[config.mk]
export PLATFORM = ihp-sg13g2
export DESIGN_NAME = cache_scan_loader
export DESIGN_NICKNAME = d
export VERILOG_FILES = /design/src/rtl/cache_scan_loader.sv
export SDC_FILE = /design/constraint.sdc
export NUM_CORES = 1
export LEC_CHECK = 0
export ABC_AREA = 1
export BUFFER_PORTS_ARGS = -buffer_cell sg13g2_buf_4
export CAP_MARGIN = 20
export CORE_ASPECT_RATIO = 1.5
export CORE_MARGIN = 20
export CORE_UTILIZATION = 55
export CTS_CLUSTER_SIZE = 6
export DETAILED_ROUTE_END_ITERATION = 7
export PLACE_DENSITY = 0.81
export SLEW_MARGIN = 20
export SYNTH_ARGS = -nofsm -noshare
export SYNTH_HDL_FRONTEND = slang
export SYNTH_SLANG_ARGS = --single-unit
[constraint.sdc]
create_clock -name clk -period 2.3 [get_ports clk]
set_clock_uncertainty 0.1 [all_clocks]
set_input_delay 0.115 -clock clk [delete_from_list [all_inputs] [get_ports clk]]
set_output_delay 0.115 -clock clk [all_outputs]
set_load 0.005 [all_outputs]
[src/rtl/cache_scan_loader.sv]
// cache_scan_loader: scan-port initiator that invalidates, fills or preloads the
// cache tag/data/meta SRAMs once the cache controller has gone quiet.
module cache_scan_loader #(
    parameter int NUM_WAYS = 4,
    parameter int CACHE_AW = 9,
    parameter int TAG_AW   = 8
) (
    input  logic                clk,
    input  logic                reset,
    input  logic                cmd_vld_i,
    output logic                cmd_rdy_o,
    input  logic [31:0]         cmd_dat_i,
    output logic                quiesce_req_o,
    input  logic                quiesce_ack_i,
    output logic                scan_enb_o,
    output logic [CACHE_AW-1:0] scan_addr_o,
    output logic [31:0]         scan_data_o,
    output logic [NUM_WAYS-1:0] scan_web_tag_o,
    output logic [NUM_WAYS-1:0] scan_web_cache_o,
    output logic                scan_web_meta_o,
    output logic                busy_o,
    output logic                done_o,
    output logic                err_o
);

    typedef enum logic [1:0] {
        OP_WRITE = 2'b00,
        OP_FILL  = 2'b01,
        OP_INVAL = 2'b10,
        OP_RSVD  = 2'b11
    } op_e;

    typedef enum logic [1:0] {
        TGT_TAG   = 2'b00,
        TGT_CACHE = 2'b01,
        TGT_META  = 2'b10,
        TGT_RSVD  = 2'b11
    } tgt_e;

    typedef enum logic [3:0] {
        IDLE, QREQ, OWN, WDATA, FCONST, FILL, INV, DRAIN, REL
    } state_e;

    localparam logic [CACHE_AW-1:0] INV_LAST = CACHE_AW'((1 << TAG_AW) - 1);

    state_e              state_q;
    op_e                 op_q;
    tgt_e                tgt_q;
    logic [NUM_WAYS-1:0] mask_q;
    logic [CACHE_AW-1:0] addr_q;
    logic [CACHE_AW-1:0] cnt_q;

    logic                rdy_q;
    logic                req_q;
    logic                enb_q;
    logic [CACHE_AW-1:0] saddr_q;
    logic [31:0]         sdata_q;
    logic [NUM_WAYS-1:0] wtag_q;
    logic [NUM_WAYS-1:0] wcache_q;
    logic                wmeta_q;
    logic                busy_q;
    logic                done_q;
    logic                err_q;

    op_e                 hdr_op;
    tgt_e                hdr_tgt;
    logic [NUM_WAYS-1:0] hdr_mask;
    logic [CACHE_AW-1:0] hdr_addr;
    logic [CACHE_AW-1:0] hdr_cnt;
    logic                hdr_bad;
    logic                hdr_unused;

    logic                hs;
    logic                wrap_tag;
    logic                wr_go;
    logic [31:0]         wr_data;
    logic [CACHE_AW-1:0] addr_d;
    logic [NUM_WAYS-1:0] wtag_d;
    logic [NUM_WAYS-1:0] wcache_d;
    logic                wmeta_d;

    assign hdr_op     = op_e'(cmd_dat_i[31:30]);
    assign hdr_mask   = cmd_dat_i[26 +: NUM_WAYS];
    assign hdr_tgt    = tgt_e'(cmd_dat_i[25:24]);
    assign hdr_addr   = cmd_dat_i[15 +: CACHE_AW];
    assign hdr_cnt    = cmd_dat_i[6 +: CACHE_AW];
    assign hdr_unused = ^cmd_dat_i[5:0];

    // The way mask only matters for the tag and data arrays.
    assign hdr_bad = (hdr_op == OP_RSVD) || (hdr_tgt == TGT_RSVD) ||
                     ((hdr_mask == '0) &&
                      ((hdr_tgt == TGT_TAG) || (hdr_tgt == TGT_CACHE)));

    assign hs       = cmd_vld_i && rdy_q;
    assign wrap_tag = (op_q == OP_INVAL) || (tgt_q != TGT_CACHE);

    always_comb begin
        addr_d = addr_q + 1'b1;
        if (wrap_tag) begin
            addr_d[CACHE_AW-1:TAG_AW] = '0;
        end
    end

    always_comb begin
        wtag_d   = '1;
        wcache_d = '1;
        wmeta_d  = 1'b1;
        if (op_q == OP_INVAL) begin
            wtag_d  = '0;
            wmeta_d = 1'b0;
        end else begin
            unique case (tgt_q)
                TGT_TAG:   wtag_d   = ~mask_q;
                TGT_CACHE: wcache_d = ~mask_q;
                default:   wmeta_d  = 1'b0;
            endcase
        end
    end

    always_comb begin
        wr_go   = 1'b0;
        wr_data = sdata_q;
        unique case (state_q)
            WDATA: begin
                wr_go   = hs;
                wr_data = cmd_dat_i;
            end
            FILL:  wr_go = 1'b1;
            INV: begin
                wr_go   = 1'b1;
                wr_data = '0;
            end
            default: wr_go = 1'b0;
        endcase
    end

    always_ff @(posedge clk) begin
        if (!reset) begin
            state_q  <= IDLE;
            op_q     <= OP_WRITE;
            tgt_q    <= TGT_TAG;
            mask_q   <= '0;
            addr_q   <= '0;
            cnt_q    <= '0;
            rdy_q    <= 1'b0;
            req_q    <= 1'b0;
            enb_q    <= 1'b1;
            saddr_q  <= '0;
            sdata_q  <= '0;
            wtag_q   <= '1;
            wcache_q <= '1;
            wmeta_q  <= 1'b1;
            busy_q   <= 1'b0;
            done_q   <= 1'b0;
            err_q    <= 1'b0;
        end else begin
            done_q   <= 1'b0;
            err_q    <= 1'b0;
            wtag_q   <= '1;
            wcache_q <= '1;
            wmeta_q  <= 1'b1;
            if (wr_go) begin
                saddr_q  <= addr_q;
                sdata_q  <= wr_data;
                wtag_q   <= wtag_d;
                wcache_q <= wcache_d;
                wmeta_q  <= wmeta_d;
                addr_q   <= addr_d;
                cnt_q    <= cnt_q - 1'b1;
            end
            unique case (state_q)
                IDLE: begin
                    rdy_q <= 1'b1;
                    if (hs) begin
                        op_q   <= hdr_op;
                        tgt_q  <= hdr_tgt;
                        mask_q <= hdr_mask;
                        if (hdr_op == OP_INVAL) begin
                            addr_q <= '0;
                            cnt_q  <= INV_LAST;
                        end else begin
                            addr_q <= hdr_addr;
                            if (hdr_tgt != TGT_CACHE) begin
                                addr_q[CACHE_AW-1:TAG_AW] <= '0;
                            end
                            cnt_q <= hdr_cnt;
                        end
                        if (hdr_bad) begin
                            err_q <= 1'b1;
                        end else begin
                            rdy_q   <= 1'b0;
                            req_q   <= 1'b1;
                            busy_q  <= 1'b1;
                            state_q <= QREQ;
                        end
                    end
                end
                QREQ: begin
                    if (quiesce_ack_i) begin
                        enb_q   <= 1'b0;
                        state_q <= OWN;
                    end
                end
                OWN: begin
                    unique case (op_q)
                        OP_WRITE: begin
                            rdy_q   <= 1'b1;
                            state_q <= WDATA;
                        end
                        OP_FILL: begin
                            rdy_q   <= 1'b1;
                            state_q <= FCONST;
                        end
                        default: state_q <= INV;
                    endcase
                end
                WDATA, FILL, INV: begin
                    if (wr_go && (cnt_q == '0)) begin
                        rdy_q   <= 1'b0;
                        state_q <= DRAIN;
                    end
                end
                FCONST: begin
                    if (hs) begin
                        sdata_q <= cmd_dat_i;
                        rdy_q   <= 1'b0;
                        state_q <= FILL;
                    end
                end
                DRAIN: state_q <= REL;
                REL: begin
                    enb_q   <= 1'b1;
                    req_q   <= 1'b0;
                    busy_q  <= 1'b0;
                    done_q  <= 1'b1;
                    rdy_q   <= 1'b1;
                    state_q <= IDLE;
                end
                default: state_q <= IDLE;
            endcase
        end
    end

    assign cmd_rdy_o        = rdy_q;
    assign quiesce_req_o    = req_q;
    assign scan_enb_o       = enb_q;
    assign scan_addr_o      = saddr_q;
    assign scan_data_o      = sdata_q;
    assign scan_web_tag_o   = wtag_q;
    assign scan_web_cache_o = wcache_q;
    assign scan_web_meta_o  = wmeta_q;
    assign busy_o           = busy_q;
    assign done_o           = done_q;
    assign err_o            = err_q;

endmodule

# Word-level counts from Yosys, hierarchy flattened
# Index checks and enable logic that the tools add are counted.
# totals
regBits,85
latchBits,0
ram_bits,0
rom_bits,0
word_cells,111
mem_count,0
# classes
add_sub_neg,2
mul,0
n_div,0
magnitude_cmp,0
eq_ne,23
n_shift,0
muxes,38
bitwise,4
n_reduce_logical,28
# ops
cell,n
32-bit two-way mux,3
9-bit two-way mux,8
32-bit one-hot mux with 2 select lines,1
4-bit two-way mux,7
4-bit one-hot mux with 6 select lines,1
"4-bit by 3-bit equality test with 1-bit output, second input constant",4
1-bit two-way mux,13
"2-bit inequality test, second input constant",6
"9-bit by 1-bit adder with 9-bit output, second input constant",1
9-bit zero test,1
"9-bit by 1-bit subtractor with 9-bit output, second input constant",1
"2-bit equality test, second input constant",4
"4-bit by 2-bit equality test with 1-bit output, second input constant",2
4-bit zero test,2
"2-bit by 1-bit equality test with 1-bit output, second input constant",3
2-bit zero test,3
1-bit one-hot mux with 2 select lines,3
3-bit one-hot mux with 2 select lines,1
2-bit AND reduction,3
3-bit AND reduction,2
2-bit OR reduction,3
1-bit one-hot mux with 5 select lines,1
5-bit AND reduction,1
5-bit nonzero test,1
11 further kinds,20

# Longest topological paths before layout
# Gate-level depths: netlist (run 1).
# depth
depth_word,7
ltp_mapped,12
ltp_nobuf,12

# Worst setup path before layout (run 1)
# No wires, ideal clock.
# synth_path
kind,register to register
start,register state_q[1]
end,register state_q[0]
setup_ps,121
arrival_time_ps,1421
required_time_ps,2079
path_slack_ps,658
path_stages_with_launch,12
synth_period_minus_slack_ps,1642
path_cell_list,dfrbpq_1 -> nand2_1 -> inv_1 -> nand2_1 -> o21ai_1 -> nand4_1 -> nor4_2 -> nand4_1 -> nand2_2 -> nand3_1 -> nand2_1 -> nor2b_1
# synth_via
elab_chain_cells,6
elab_cells_between_ends,19
# synth_lines
element,line_no,text
from (decl),46,state_e state_q;
from (signal assigned),139,state_q <= IDLE;
from (signal assigned),194,state_q <= QREQ;
from (signal assigned),201,state_q <= OWN;
4-bit by 3-bit equality test with 1-bit output,"123, 171",
2-bit OR reduction (no source line),-,
1-bit one-hot mux with 2 select lines,123,unique case (state_q)
1-bit logical AND,218,if (wr_go && (cnt_q == '0)) begin
2-bit inequality test (no source line),-,
5-bit AND reduction (no source line),-,
# Parallel ways exist; a longest one is shown, timed or not.
# A chain may end at the register's enable or synchronous reset.

# Worst setup path after layout (run 1)
# Same ends and word-level chain as after synthesis.

==> results.sh, run 1 <==
export IMPL_fin_hold_ws_ns=0.06047
export IMPL_syn_area_per_cell_um2=15.64
export IMPL_ys_warn_count=1
export IMPL_grt_max_degree=17
export IMPL_dp_slack_ns=0.2540
export IMPL_dr_wl_metal4_um=671
export IMPL_dieArea_um2=24050
export IMPL_taps=0
export IMPL_path_cells="nand2_1 > inv_1 > nand2_1 > o21ai_1 > nand4_1 > buf_2 > nor4_2 > nand4_1 > nand2_2 > nand3_1 > nand2_1 > nor2b_1"
export IMPL_cts_sinks=85
export IMPL_num_vias=3907
export IMPL_finalHoldViolCount=0
export IMPL_internal_power_mw=3.096
export IMPL_holdPathStages=5
export IMPL_crit_family="simple AND/OR/NAND/NOR gates"
export IMPL_cts_tree="built"
export IMPL_num_antenna_cells=0
export IMPL_overflow=0
export IMPL_routed_via_density=5.495
export IMPL_grt_usage_pct=9.575
export IMPL_seq_area_um2=4164
export IMPL_whs_endpoint="busy_o"
export IMPL_ys_seq_elements=85
export IMPL_cts_root_buf="buf_4"
export IMPL_path_clk_slew_ns=0.03
export IMPL_wirelength_metal2_um=9112
export IMPL_dpl_hpwl_um=12270
export IMPL_max_freq_ghz=0.4941
export IMPL_placed_area_um2=9206
export IMPL_clk_path_buf_depth=2
export IMPL_rsz0062_at_grt="no"
export IMPL_metal3_length_um=6274
export IMPL_io_buffers=91
export IMPL_peakVddDrop_v=0.004100
export IMPL_cts_htree_levels=4
export IMPL_leakagePower_nw=229.7
export IMPL_initial_utilization_pct=56.89
export IMPL_cp_start_kind="flip-flop"
export IMPL_synthCells=461
export IMPL_worst_path_buf_inv=2
export IMPL_rows=36
export IMPL_io_pins=92
export IMPL_final_area_um2=10250
export IMPL_seqPwrFrac_pct=58.1
export IMPL_status="finished, violations left"
export IMPL_die_w_um=133.5
export IMPL_p_switching_uw=868.8
export IMPL_grt_pass1_vias=3911
export IMPL_crit_path_max_fanout=6
export IMPL_hp_class="input port to flip-flop"
export IMPL_combPwrFrac_pct=18.7
export IMPL_finalSetupViolCount=0
export IMPL_yosysSeqAreaShare_pct=57.77
export IMPL_crit_path_frequent_cell="nand2_1"
export IMPL_top_layer_used="Metal4"
export IMPL_nets=738
export IMPL_drc=0
export IMPL_slowest_stage="o21ai_1"
export IMPL_worstSetupPathType="flip-flop to flip-flop"
export IMPL_synth_distinct_cells=23
export IMPL_relSlewSlack_pct=81.18
export IMPL_setup_ws_ns=0.2760
export IMPL_rrSetupSlack_ns=0.28
export IMPL_drtAntennaViolNets=0
export IMPL_core_area_um2=12670
export IMPL_drtIter0Drc=207
export IMPL_n_fill_cell=494
export IMPL_drive_gt1_share_pct=16.03
export IMPL_hold_start="cmd_vld_i"
export IMPL_max_stage_delay_ns=0.23
export IMPL_required_ns=2.41
export IMPL_p_per_area_nw_per_um2=386.7
export IMPL_clkLatencyLatePin_ns=0.34
export IMPL_worstPathArrival_ns=2.13
export IMPL_area_growth_pct=42.24
export IMPL_rr_endpoint="state_q[0]"
export IMPL_slew_viol_final=0
export IMPL_dr_pass1_iters=4
export IMPL_wire_per_inst_um=22.59
export IMPL_switching_share_pct=21.91
export IMPL_worst_r2r_path_depth=12
export IMPL_netlist_area_um2=7209
export IMPL_tightest_slew_ns=0.4718
export IMPL_drv_fanout=1
export IMPL_multiInputGateArea_um2=2595
export IMPL_routed_wl_um=16060
export IMPL_failed_checks="fanout limit"
export IMPL_place_gp_congestion=0.5381
export IMPL_tns_ns=0
export IMPL_cts_resized_gates=0
export IMPL_fin_total_pwr_mw=3.965
export IMPL_dieHeight_um=180.2
export IMPL_end_kind="flip-flop"
export IMPL_antenna_found_initial=0
export IMPL_finalCriticalPeriod_ns=2.024
export IMPL_grt_pass1_wl_um=25810
export IMPL_clock_power_share_pct=23.1
export IMPL_timing_rr_start="state_q[1]"
export IMPL_layout_worst_path_cycle_share_pct=88.00
export IMPL_cap_violations=0
export IMPL_numCtsBuffers=17
-- worst min-delay path: stages --
cell and delay (ns):
buf_4 0.06, nand2_1 0.08, inv_1 0.10, nand3_1 0.06, a21oi_1 0.05
-- Yosys cell counts --
master | instances | area share (%)
dfrbpq_1 | 85 | 58
xor2_1 | 1 | 0.20
inv_1 | 48 | 3.6
a22oi_1 | 2 | 0.30
nor4_1 | 1 | 0.15
nand2_1 | 91 | 9.2
tiehi | 1 | 0.10
nor2_2 | 1 | 0.15
nand2b_1 | 3 | 0.38
and3_1 | 1 | 0.18
buf_1 | 24 | 2.4
nand3_1 | 53 | 6.7
nand2_2 | 1 | 0.15
nor3_1 | 4 | 0.50
inv_2 | 1 | 0.10
nor2_1 | 20 | 2.0
o21ai_1 | 30 | 3.8
a21o_1 | 2 | 0.35
a21oi_1 | 78 | 9.8
nand4_1 | 7 | 1.1
nor2b_1 | 5 | 0.63
a221oi_1 | 1 | 0.20
nor4_2 | 1 | 0.30
-- worst max path at each step --
stage	to	startpoint	slack [ns]	cells after the start
after floorplan	state_q[0]	state_q[1]	0.66	11
after global placement	state_q[0]	state_q[1]	0.43	11
after detailed placement	state_q[0]	state_q[1]	0.25	11
after CTS	state_q[0]	state_q[1]	0.22	11
after global routing	state_q[0]	state_q[1]	0.04	12
final	state_q[0]	state_q[1]	0.28	12
-- per-layer routing --
metal	GRT usage (%)	vias to the layer above
Metal3	12.72	105
Metal4	0.1927	0
Metal2	27.09	1796
Metal1	-	2006
Metal5	0	-
-- cells in the final DEF (no fill, tap or decap), drive strengths merged, types with 2 or more instances in the layout --
cell type    Yosys  final
a21o             2      2
nand2           92     92
o21ai           30     30
nor2b            5      5
dlygate4sd3      0     35
dfrbpq          85     85
a22oi            2      2
buf             24    144
nand4            7      7
tiehi            1     85
nor2            21     21
nor3             4      4
nand3           53     53
inv             49     60
nand2b           3      3
a21oi           78     78
nor4             2      2
-- metrics by stage --
step / instances / util (%)
global route: 711 / 80.91
finish: 711 / 80.91
global placement: 645 / 72.65
CTS: 708 / 80.73
floorplan: 545 / -
detailed placement: 645 / 72.65
-- layout make-up --
class	count	area share [%]
clock inverters	11	0.5840
multi-input cells	302	25.31
tie cells	85	6.017
repair buffers	162	21.04
flip-flops and latches	85	40.61
inverters	49	2.619
clock buffers	17	3.822
-- timing repair --
action | in CTS | in global routing
setup buffers | 0 | 3
hold buffers | 35 | 0
endpoints found under the hold margin | 68 | 0
endpoints found under the setup margin | 0 | 3
-- flip-flops by register name (all words and copies together), names as in the netlist, 2 cells and up --
name / flops
scan_web_cache_o: 4
state_q: 4
addr_q: 9
scan_addr_o: 9
tgt_q: 2
scan_data_o: 32
cnt_q: 9
op_q: 2
mask_q: 4
scan_web_tag_o: 4
-- power groups by stage --
| stage | Clock [mW] | Combinational [mW] | Sequential, mW |
|---|---|---|---|
| 6_report | 0.917 | 0.743 | 2.30 |
| 5_1_grt | 0.995 | 0.829 | 2.32 |
| 4_1_cts | 0.936 | 0.727 | 2.30 |
| 3_5_place_dp | 0 | 0.684 | 2.33 |
| 3_3_place_gp | 0 | 0.660 | 2.32 |
| 2_1_floorplan | 0 | 0.434 | 2.31 |
-- cells by family (layout without fill, tap and decap cells) --
logic type | Yosys count | after routing | share of synthesized area [%]
flip-flops | 85 | 85 | 57.77
AND/OR/NAND/NOR | 188 | 188 | 21.34
other | 1 | 85 | 0.1007
AO/OA/AOI/OAI | 113 | 113 | 14.45
buffers and inverters | 73 | 239 | 6.142
XOR/XNOR | 1 | 1 | 0.2014
(Power assumes the default switching activity.)
==> run 2, diff against run 1 <==
--- a/config.mk
+++ b/config.mk
@@ -13,7 +13,7 @@
 export CORE_UTILIZATION = 55
 export CTS_CLUSTER_SIZE = 6
 export DETAILED_ROUTE_END_ITERATION = 7
-export PLACE_DENSITY = 0.81
+export PLACE_DENSITY = 0.82
 export SLEW_MARGIN = 20
 export SYNTH_ARGS = -nofsm -noshare
 export SYNTH_HDL_FRONTEND = slang
==> constraint.sdc (replaced) <==
create_clock -name clk -period 2.3 [get_ports clk]
set_clock_uncertainty 0.1 [all_clocks]
set_input_delay 0.345 -clock clk [delete_from_list [all_inputs] [get_ports clk]]
set_output_delay 0.345 -clock clk [all_outputs]
set_load 0.005 [all_outputs]
==> run 2 against run 1 <==
  * The run still ends with fanout limit unresolved
  * Global-route usage down 0.83 points
  * Routed wire length down 7.9%
  * Cell area down 5.8%
  * Combinational power down 6.9%
  * Non-clock buffer count down 37
  * Register-to-register slack about the same
  * Maximum frequency down 0.13%
  * Sequential power about the same
  * Largest cell class unchanged
==> results.sh, run 2 (synthesized netlist as in run 1, its figures left out) <==
export IMPL_status="finished, violations left"
export IMPL_failed_checks="fanout limit"
export IMPL_grt_max_degree=17
export IMPL_seq_area_um2=4164
export IMPL_drc=0
export IMPL_num_antenna_cells=0
export IMPL_numCtsBuffers=17
export IMPL_routed_wl_um=14780
export IMPL_clock_power_share_pct=23.4
export IMPL_largest_register_ffs=32
export IMPL_cts_sinks=85
export IMPL_path_clk_slew_ns=0.04
export IMPL_routed_via_density=5.372
export IMPL_overflow=0
export IMPL_hp_class="input port to flip-flop"
export IMPL_tns_ns=0
export IMPL_crit_path_max_fanout=5
export IMPL_wire_per_inst_um=21.93
export IMPL_rr_endpoint="addr_q[8]"
export IMPL_rrSetupSlack_ns=0.27
export IMPL_p_per_area_nw_per_um2=404.7
export IMPL_cts_root_buf="buf_4"
export IMPL_initial_utilization_pct=56.89
export IMPL_dieHeight_um=180.2
export IMPL_final_common_cell="buf_4"
export IMPL_hold_buffers=0
export IMPL_area_growth_pct=34.05
export IMPL_cap_violations=0
export IMPL_io_buffers=91
export IMPL_dr_pass1_iters=4
export IMPL_relSlewSlack_pct=84.83
export IMPL_layout_worst_path_cycle_share_pct=88.11
export IMPL_drtAntennaViolNets=0
export IMPL_worst_r2r_path_depth=12
export IMPL_cts_setup_buffers=0
export IMPL_core_area_um2=12670
export IMPL_dieArea_um2=24050
export IMPL_internal_power_mw=3.058
export IMPL_grt_pass1_vias=3648
export IMPL_worstPathArrival_ns=2.13
export IMPL_finalSetupViolCount=0
export IMPL_io_pins=92
export IMPL_dpl_hpwl_um=12240
export IMPL_cp_startpoint="state_q[1]"
export IMPL_max_freq_ghz=0.4934
export IMPL_num_vias=3621
export IMPL_seqPwrFrac_pct=58.9
export IMPL_required_ns=2.40
export IMPL_grt_pass1_wl_um=23510
export IMPL_antenna_found_initial=0
export IMPL_cts_resized_gates=0
export IMPL_cts_tree="built"
export IMPL_stdcell_count=674
export IMPL_drtIter0Drc=158
export IMPL_clk_path_buf_depth=2
export IMPL_finalCriticalPeriod_ns=2.027
export IMPL_drive_gt1_share_pct=16.62
export IMPL_peakVddDrop_v=0.006639
export IMPL_clkLatencyLatePin_ns=0.33
export IMPL_die_w_um=133.5
export IMPL_final_area_um2=9663
export IMPL_cts_htree_levels=4
export IMPL_timing_rr_start="state_q[1]"
export IMPL_multiInputGateArea_um2=2595
export IMPL_worstSetupPathType="flip-flop to flip-flop"
export IMPL_place_gp_congestion=0.5490
export IMPL_placed_area_um2=9204
export IMPL_tightest_slew_ns=0.3804
export IMPL_finalHoldViolCount=0
export IMPL_end_kind="flip-flop"
export IMPL_combPwrFrac_pct=17.7
export IMPL_slew_viol_final=0
export IMPL_place_inst=645
export IMPL_endpoint="addr_q[8]"
export IMPL_rows=36
export IMPL_cp_start_kind="flip-flop"
export IMPL_grt_usage_pct=8.749
export IMPL_switching_share_pct=21.78
export IMPL_p_switching_uw=851.8
export IMPL_taps=0
export IMPL_leakagePower_nw=246.3
export IMPL_drv_fanout=1
export IMPL_nets=701
export IMPL_n_fill_cell=583
export IMPL_mostFrequentLayoutCells="buf_4, nand2_1, dfrbpq_1, tiehi, a21oi_1"
export IMPL_rsz0062_at_grt="no"
## run 2: cell types whose count changed in the layout (fill, tap and decap cells not counted)
cell           delta
dlygate4sd3_1    -35
buf_2             -2
## run 2: worst min-delay path by stage
stage                                     end    startpoint  slack [ns]  depth (start not counted)
final                          scan_data_o[0]  cmd_dat_i[0]        0.09                          3
after floorplan           scan_web_cache_o[0]     mask_q[0]        0.14                          1
after global routing           scan_data_o[2]  cmd_dat_i[2]        0.06                          3
after CTS                      scan_data_o[0]  cmd_dat_i[0]        0.07                          3
after detailed placement  scan_web_cache_o[3]     mask_q[3]        0.15                          1
after global placement    scan_web_cache_o[3]     mask_q[3]        0.15                          1
## run 2: layout make-up
type	instances	area share, %
flip-flops and latches	85	43.09
multi-input cells	302	26.85
repair buffers	125	16.22
tie cells	85	6.384
clock buffers	17	4.056
inverters	49	2.779
clock inverters	11	0.6196
## run 2: power by group through the flow
stage / registers, mW / clock network (mW) / logic, mW
CTS: 2.30 / 0.934 / 0.687
floorplan: 2.31 / 0 / 0.434
global route: 2.32 / 0.992 / 0.770
finish: 2.30 / 0.914 / 0.692
detailed placement: 2.33 / 0 / 0.682
global placement: 2.32 / 0 / 0.656
## run 2: per-stage QoR
stage / total power, mW / setup WS (ns) / hold slack, ns / utilization [%]
finish: 3.910 / 0.2734 / 0.09207 / 76.26
global route: 4.078 / 0.04801 / 0.05512 / 76.26
CTS: 3.925 / 0.2257 / 0.07431 / 76.20
detailed placement: 3.008 / 0.2652 / 0.1498 / 72.64
global placement: 2.975 / 0.3726 / 0.1517 / 72.64
floorplan: 2.741 / 0.6577 / 0.1439 / -
## run 2: worst max-delay path: stages (launching register included)
cell      delay [ns]
dfrbpq_1        0.23
nand2_1         0.13
inv_1           0.06
nand2_1         0.13
o21ai_1         0.23
nand3_1         0.18
nor2_1          0.16
nand3_1         0.16
nor2_1          0.14
nand3_1         0.15
nand2_1         0.06
nand3_1         0.08
a21oi_1         0.08
## run 2: layer usage
layer   up-vias  wire length (um)  track usage [%]
Metal5        -                 9                0
Metal4        2               616          0.03854
Metal3      101              5882            12.29
Metal2     1584              8276            24.03
Metal1     1934                 -                -
